`config.mk`:
```
export PLATFORM = asap7
export DESIGN_NAME = fifo_wr_ctrl
export DESIGN_NICKNAME = d
export VERILOG_FILES = /design/src/rtl/fifo_pkg.sv /design/src/rtl/gray_sync.sv /design/src/rtl/fifo_wr_ctrl.sv
export SDC_FILE = /design/constraint.sdc
export NUM_CORES = 1
export LEC_CHECK = 0
export BUFFER_PORTS_ARGS = -buffer_cell BUFx2_ASAP7_75t_R
export CELL_PAD_IN_SITES_DETAIL_PLACEMENT = 1
export CELL_PAD_IN_SITES_GLOBAL_PLACEMENT = 2
export CORE_AREA = 1 1 8.8 9
export CORNER = BC
export CTS_CLUSTER_SIZE = 16
export DETAILED_ROUTE_END_ITERATION = 6
export DIE_AREA = 0 0 9.8 10
export PLACE_DENSITY_LB_ADDON = 0.1
export SYNTH_ARGS = -nofsm -noshare
export SYNTH_HDL_FRONTEND = slang
export SYNTH_HIERARCHICAL = 1
export SYNTH_MINIMUM_KEEP_SIZE = 0
export SYNTH_SLANG_ARGS = --single-unit
```
`constraint.sdc`:
```
# times in ps, capacitances in fF
create_clock -name w_clk -period 180 [get_ports w_clk]
set_clock_uncertainty 5 [all_clocks]
set_input_delay 36 -clock w_clk [delete_from_list [all_inputs] [get_ports w_clk]]
set_output_delay 36 -clock w_clk [all_outputs]
set_load 1 [all_outputs]
```
`src/rtl/fifo_pkg.sv`:
```
// rtl/fifo_pkg.sv - shared FIFO pointer helpers (depth/width derivation, Gray conversion)
// Gray helpers work on zero-extended values up to PTR_MAX_W bits; callers size-cast the result.
package fifo_pkg;

  localparam int unsigned PTR_MAX_W = 32;

  function automatic int unsigned fifo_depth(input int unsigned addr_w);
    return 32'd1 << addr_w;
  endfunction

  function automatic int unsigned ptr_width(input int unsigned addr_w);
    return addr_w + 32'd1;
  endfunction

  function automatic logic [PTR_MAX_W-1:0] bin2gray(input logic [PTR_MAX_W-1:0] b);
    return b ^ (b >> 1);
  endfunction

  function automatic logic [PTR_MAX_W-1:0] gray2bin(input logic [PTR_MAX_W-1:0] g);
    logic [PTR_MAX_W-1:0] b;
    b[PTR_MAX_W-1] = g[PTR_MAX_W-1];
    for (int i = PTR_MAX_W - 2; i >= 0; i--) begin
      b[i] = b[i+1] ^ g[i];
    end
    return b;
  endfunction

endpackage

```
`src/rtl/gray_sync.sv`:
```
// rtl/gray_sync.sv - WIDTH x STAGES flop chain for bringing a Gray pointer across clock domains
module gray_sync #(
  parameter int WIDTH  = 7,
  parameter int STAGES = 2
) (
  input  logic             clk,
  input  logic             n_rst,
  input  logic [WIDTH-1:0] d_i,
  output logic [WIDTH-1:0] q_o
);

  logic [WIDTH-1:0] stage_q [STAGES];

  always_ff @(posedge clk or negedge n_rst) begin
    if (!n_rst) begin
      for (int i = 0; i < STAGES; i++) begin
        stage_q[i] <= '0;
      end
    end else begin
      stage_q[0] <= d_i;
      for (int i = 1; i < STAGES; i++) begin
        stage_q[i] <= stage_q[i-1];
      end
    end
  end

  assign q_o = stage_q[STAGES-1];

endmodule

```
`src/rtl/fifo_wr_ctrl.sv`:
```
// rtl/fifo_wr_ctrl.sv - async FIFO write-side controller; FIFO_WR_ALMOST_FULL_EN builds w_fill/almost_full
module fifo_wr_ctrl
  import fifo_pkg::*;
#(
  parameter int ADDR_W      = 6,
  parameter int AF_LEVEL    = 4,
  parameter int SYNC_STAGES = 2
) (
  input  logic              w_clk,
  input  logic              n_rst,
  input  logic              w_en_i,
  input  logic              ovf_clr_i,
  input  logic [ADDR_W:0]   rptr_gray_i,
  output logic [ADDR_W-1:0] w_addr_o,
  output logic [ADDR_W:0]   wptr_gray_o,
  output logic              full_o,
  output logic              almost_full_o,
  output logic [ADDR_W:0]   w_fill_o,
  output logic              overflow_o
);

  localparam int PW    = int'(ptr_width(ADDR_W));
  localparam int DEPTH = int'(fifo_depth(ADDR_W));

  logic [PW-1:0] wbin_q, wbin_d;
  logic [PW-1:0] wgray_q, wgray_d;
  logic [PW-1:0] fill_q, fill_d;
  logic          full_q, full_d;
  logic          af_q, af_d;
  logic          ovf_q, ovf_d;
  logic [PW-1:0] rgray_s;
  logic          accept;

  // The flag registers form the last synchroniser stage, so the chain itself is one shorter.
  gray_sync #(
    .WIDTH  (PW),
    .STAGES (SYNC_STAGES - 1)
  ) u_rptr_sync (
    .clk   (w_clk),
    .n_rst (n_rst),
    .d_i   (rptr_gray_i),
    .q_o   (rgray_s)
  );

  always_comb begin
    accept  = w_en_i & ~full_q;
    wbin_d  = wbin_q + {{(PW-1){1'b0}}, accept};
    wgray_d = PW'(bin2gray(PTR_MAX_W'(wbin_d)));
    full_d  = (wgray_d == {~rgray_s[PW-1:PW-2], rgray_s[PW-3:0]});
    ovf_d   = (w_en_i & full_q) | (ovf_q & ~ovf_clr_i);
  end

`ifdef FIFO_WR_ALMOST_FULL_EN
  logic [PW-1:0] rbin_s;

  always_comb begin
    rbin_s = PW'(gray2bin(PTR_MAX_W'(rgray_s)));
    fill_d = wbin_d - rbin_s;
    af_d   = (fill_d >= PW'(DEPTH - AF_LEVEL));
  end
`else
  always_comb begin
    fill_d = '0;
    af_d   = 1'b0;
  end
`endif

  always_ff @(posedge w_clk or negedge n_rst) begin
    if (!n_rst) begin
      wbin_q  <= '0;
      wgray_q <= '0;
      fill_q  <= '0;
      full_q  <= 1'b0;
      af_q    <= 1'b0;
      ovf_q   <= 1'b0;
    end else begin
      wbin_q  <= wbin_d;
      wgray_q <= wgray_d;
      fill_q  <= fill_d;
      full_q  <= full_d;
      af_q    <= af_d;
      ovf_q   <= ovf_d;
    end
  end

  assign w_addr_o      = wbin_q[ADDR_W-1:0];
  assign wptr_gray_o   = wgray_q;
  assign full_o        = full_q;
  assign almost_full_o = af_q;
  assign w_fill_o      = fill_q;
  assign overflow_o    = ovf_q;

endmodule

```
* After elaboration in Yosys (flattened, before gate mapping)
Index checks and enable logic that the tools add are counted.
** Operators by class
- $add $sub $neg :: 1
- Bitwise logic cells :: 8
- Equal/unequal tests :: 1
** Operator list (count)
- adder 7 x 1 -> 7 bit :: 1
- equality test 7 bit :: 1
- XOR 7 x 6 -> 7 bit :: 1
- AND 1 bit :: 3
- NOT 1 bit :: 2
- NOT 2 bit :: 1
- OR 1 bit :: 1
** Storage, ports and cells
- Flip-flop bits (word level) :: 23
- Output and inout port bits :: 23
- Word-level logic and storage cells :: 15
- Input port bits :: 11

* Logic depth before layout (Yosys ltp)
- Depth in word-level cells :: 5
- Gate-level depth with buffers :: 6
- Depth with buffers taken out :: 6

* Cells and area by module
Netlist, hierarchy kept.
** By module, submodules not included
- fifo_wr_ctrl :: instances 1, seq. area each 5.686 um^2, area an instance 15.396 um^2, cells an instance 114
- gray_sync :: instances 1, seq. area each 2.654 um^2, area an instance 3.208 um^2, cells an instance 15

* Worst setup path after synthesis
Ideal clock, no wire load.
- Kind :: reg2reg
- From :: register wbin_q[1]
- To :: register full_q (netlist: full_o)
- Clock period less this slack :: 193.5 ps
- Cell stages (with the launch flop) :: 6
- Setup slack :: -13.5 ps
- Setup time :: 4.9 ps
- Arrival time :: 183.7 ps
- Required time :: 170.1 ps
- Buffers on the path :: 0
- Path through :: DFFASRHQNx1 OR2x6 OR5x2 OA211x2 OR3x1 AND4x2
** Between the ends
- Word-level cells in the longest chain between the ends :: 3
** RTL lines
- start: declaration :: line fifo_wr_ctrl.sv:25 : logic [PW-1:0] wbin_q, wbin_d;
- start signal: assignment :: line fifo_wr_ctrl.sv:77 : wbin_q <= wbin_d;
- adder 7 x 1 -> 7 bit :: line fifo_wr_ctrl.sv:47 : wbin_d = wbin_q + {{(PW-1){1'b0}}, accept};
- XOR 7 x 6 -> 7 bit :: line fifo_pkg.sv:16 : return b ^ (b >> 1);
- equality test 7 bit :: line fifo_wr_ctrl.sv:49 : full_d = (wgray_d == {~rgray_s[PW-1:PW-2], rgray_s[PW-3:0]});
- via full_d :: line fifo_wr_ctrl.sv:28 : logic full_q, full_d;
- end signal: assignment :: line fifo_wr_ctrl.sv:80 : full_q <= full_d;
- end: declaration :: line fifo_wr_ctrl.sv:28
The timed path passes the listed nets, and every way through them passes these cells.

* Worst setup path after layout
- From :: register wbin_q[0]
- To :: register full_q (netlist: full_o)
** Between the ends
- Word-level cells in the longest chain between the ends :: 3
** RTL lines
- adder 7 x 1 -> 7 bit :: line fifo_wr_ctrl.sv:47
- XOR 7 x 6 -> 7 bit :: line fifo_pkg.sv:16
- via wgray_d[4] :: line fifo_wr_ctrl.sv:26 : logic [PW-1:0] wgray_q, wgray_d;
- equality test 7 bit :: line fifo_wr_ctrl.sv:49
- via full_d :: line fifo_wr_ctrl.sv:28
The timed path passes the listed nets, and every way through them passes these cells.

==> impl_metrics.json <==
{
  "holdCritPathClass": "primary input to async pin",
  "wl_um": 367,
  "dr_wl_m3_um": 175,
  "grt_overflow": 0,
  "grt_pass1_vias": 1345,
  "drive_above_1_share_pct": 51.7,
  "synthAdderAreaFrac_pct": 0,
  "maxCapViolCount": 0,
  "finalNetCount": 221,
  "period_share_pct": 106,
  "critPathLaunchType": "register",
  "synth_cells": 129,
  "worstPathRequired_ps": 201,
  "p_leak_nw": 13.8,
  "vias_per_cell": 4.92,
  "setup_viol": 4,
  "areaGrowthSynthToFinish_pct": 40.6,
  "grt_max_degree": 23,
  "power.total_mw": 1.12,
  "cts_tree": "built",
  "clkSinkCount": 22,
  "cts-root-buf": "BUFx2",
  "ys_ff_latch": 22,
  "clk_pin_slew_ps": 28,
  "rsz0062_at_grt": "yes",
  "end_kind": "register",
  "gp_congestion": 0.494,
  "cts-htree-levels": 1,
  "fp-row-count": 29,
  "setup.worst_path.class": "register to register",
  "period_needed_ps": 192,
  "synthSimpleGateAreaFrac_pct": 19.1,
  "synthFlopType": "DFFASRHQNx1",
  "n_fill_cell": 413,
  "final_hold_viol_count": 0,
  "firstDrtPassIters": 3,
  "wl_per_cell_um": 1.37,
  "synth-xor-area-share_pct": 9.48,
  "path_max_fanout": 4,
  "grt_use_total_pct": 4.93,
  "io_pins": 34,
  "async_flop_share_pct": 100,
  "status": "finished, violations left",
  "postRouteAntennaNets": 0,
  "io_buffers": 25,
  "power.density_nw_per_um2": 42800,
  "grt_pass1_wl_um": 619,
  "synth.cell_area_sq_um": 18.6,
  "insertion_delay_ps": 36,
  "yosys_warnings": 33,
  "core_area_sq_um": 60.5,
  "worst_pin_slew_ps": 72.9,
  "chipWidth_um": 9.80,
  "fin_ws_ps": -11.6,
  "n_antenna_cell": 0,
  "ir_drop_v": 0.00684,
  "detailed_place_hpwl_um": 288,
  "cts_buffers": 3,
  "ys_seq_area_share_pct": 44.8,
  "syn_avg_cell_area_sq_um": 0.144,
  "synth_comb_area_leader": "simple AND/OR/NAND/NOR gates",
  "cts_buffer_depth": 2,
  "m4_length_um": 13,
  "relSlewSlack_pct": 77.2,
  "utilization_pct": 43.3,
  "clock.fmax_mhz": 5220,
  "design_area_sq_um": 26.2,
  "drc": 0,
  "initial_core_util_pct": 30.8,
  "place_area_sq_um": 24.4,
  "synthDistinctLibCells": 32,
  "drv_slew": 0,
  "failed_checks": "setup timing",
  "arrival_ps": 212,
  "synth_compound_area_share_pct": 12.7,
  "dieArea_sq_um": 98.0,
  "drt_iter0_drc": 17,
  "die_h_um": 10,
  "wl_m2_um": 158,
  "vias": 1313
}
==> where the power goes <==
group / total [mW] / switching, mW / internal [mW]
clock network: 0.107 / 0.0588 / 0.0478
registers: 0.307 / 0.0476 / 0.259
logic: 0.706 / 0.278 / 0.428
total: 1.12 / 0.384 / 0.735
==> critical path, cell delays in order (launching register included) <==
cell and delay (ps):
DFFASRHQNx1 57, BUFx3 21, NOR3x1 9, AO31x2 18, XNOR2x2 27, XNOR2x2 21, AND4x2 23
==> per-layer routing <==
metal	vias up	track usage, %	part of all wire (%)
M7	-	0	0
M6	0	0	0
M5	0	2.49	5.2
M4	23	1.19	3.5
M3	50	9.90	48
M2	710	10.4	43
M1	530	-	-
==> cell usage after synthesis (2+ instances only) <==
cell | n | area, sq um
TIEHIx1 | 2 | 0.0875
OR3x1 | 7 | 0.612
AOI221x1 | 2 | 0.408
AND2x2 | 5 | 0.437
OR4x1 | 2 | 0.204
AO31x2 | 2 | 0.467
NAND2x1 | 6 | 0.525
BUFx2 | 11 | 0.802
INVx3 | 7 | 0.510
AO21x1 | 5 | 0.437
INVx1 | 20 | 0.875
INVx2 | 2 | 0.117
DFFASRHQNx1 | 22 | 8.34
OR2x2 | 2 | 0.175
NOR3x1 | 2 | 0.321
OA21x2 | 3 | 0.306
OA211x2 | 2 | 0.233
AND3x1 | 4 | 0.350
XNOR2x2 | 10 | 1.60
==> sequential cells by signal (all words and copies together) (netlist names) <==
| register | flops |
|---|---|
| u_rptr_sync/q_o | 7 |
| wptr_gray_o | 6 |
| wbin_q | 7 |
| full_o | 1 |
| overflow_o | 1 |
==> worst paths after layout <==
| check | from | to | slack, ps | depth (start not counted) |
|---|---|---|---|---|
| worst max-delay path | wbin_q[0] | full_o | -12 | 6 |
| worst min-delay path | n_rst | u_rptr_sync/q_o[0] | 0.6 | 1 |
| worst max register to register | wbin_q[0] | full_o | -12 | 6 |
| worst min register to register | overflow_o | overflow_o | 43 | 2 |
| max in group asynchronous | n_rst | u_rptr_sync/q_o[6] | 152 | 1 |
| min in group w_clk | rptr_gray_i[0] | u_rptr_sync/q_o[0] | 3 | 2 |
==> logic make-up after synthesis <==
| logic type | after synthesis |
|---|---|
| other cells | 3 |
| flops | 22 |
| buf+inv | 41 |
| compound gates | 17 |
| xor+xnor | 11 |
| simple gates | 35 |
==> repair_timing <==
item / 4_1_cts / 5_1_grt
cloned: 0 / 0
pin swaps: 6 / 3
endpoints found under the setup margin: 5 / 7
hold endpoints to repair: 7 / 2
hold buffers: 7 / 2
gates resized for setup: 6 / 5
setup buffers: 1 / 3
==> cell type report <==
class / count / area [sq um] / area share (%)
flip-flops and latches: 22 / 8.34 / 31.9
multi-input cells: 63 / 7.80 / 29.8
repair buffers: 61 / 5.04 / 19.3
well taps: 58 / 1.69 / 6.47
inverters: 29 / 1.57 / 6.02
tie cells: 30 / 1.31 / 5.02
clock buffers: 4 / 0.394 / 1.51
==> layout by cell type (no fill, tap or decap), drive strengths merged, types with 2 or more instances in the layout <==
cell type	n
BUF	65
INV	29
DFFASRHQN	22
TIEHI	22
XNOR2	10
TIELO	8
OR3	8
NAND2	6
AO21	5
AND2	5
AND3	4
OA21	3
OR2	3
OR4	2
NOR3	2
AO31	2
OA211	2
AOI221	2
AND4	2
==> per-stage QoR <==
step | worst slack [ps] | hold slack, ps | TNS, ps | cells
after global routing | -15.3 | 0.0736 | -39.1 | 267
after detailed placement | -11.4 | 32.1 | -15.7 | 250
final | -11.6 | 0.563 | -22.9 | 267
after CTS | -11.2 | 1.70 | -21.3 | 262
after global placement | -9.05 | 32.1 | -11.9 | 250
after floorplan | -7.51 | 14.1 | -7.51 | 156
Power figures use the tool's default switching activity.
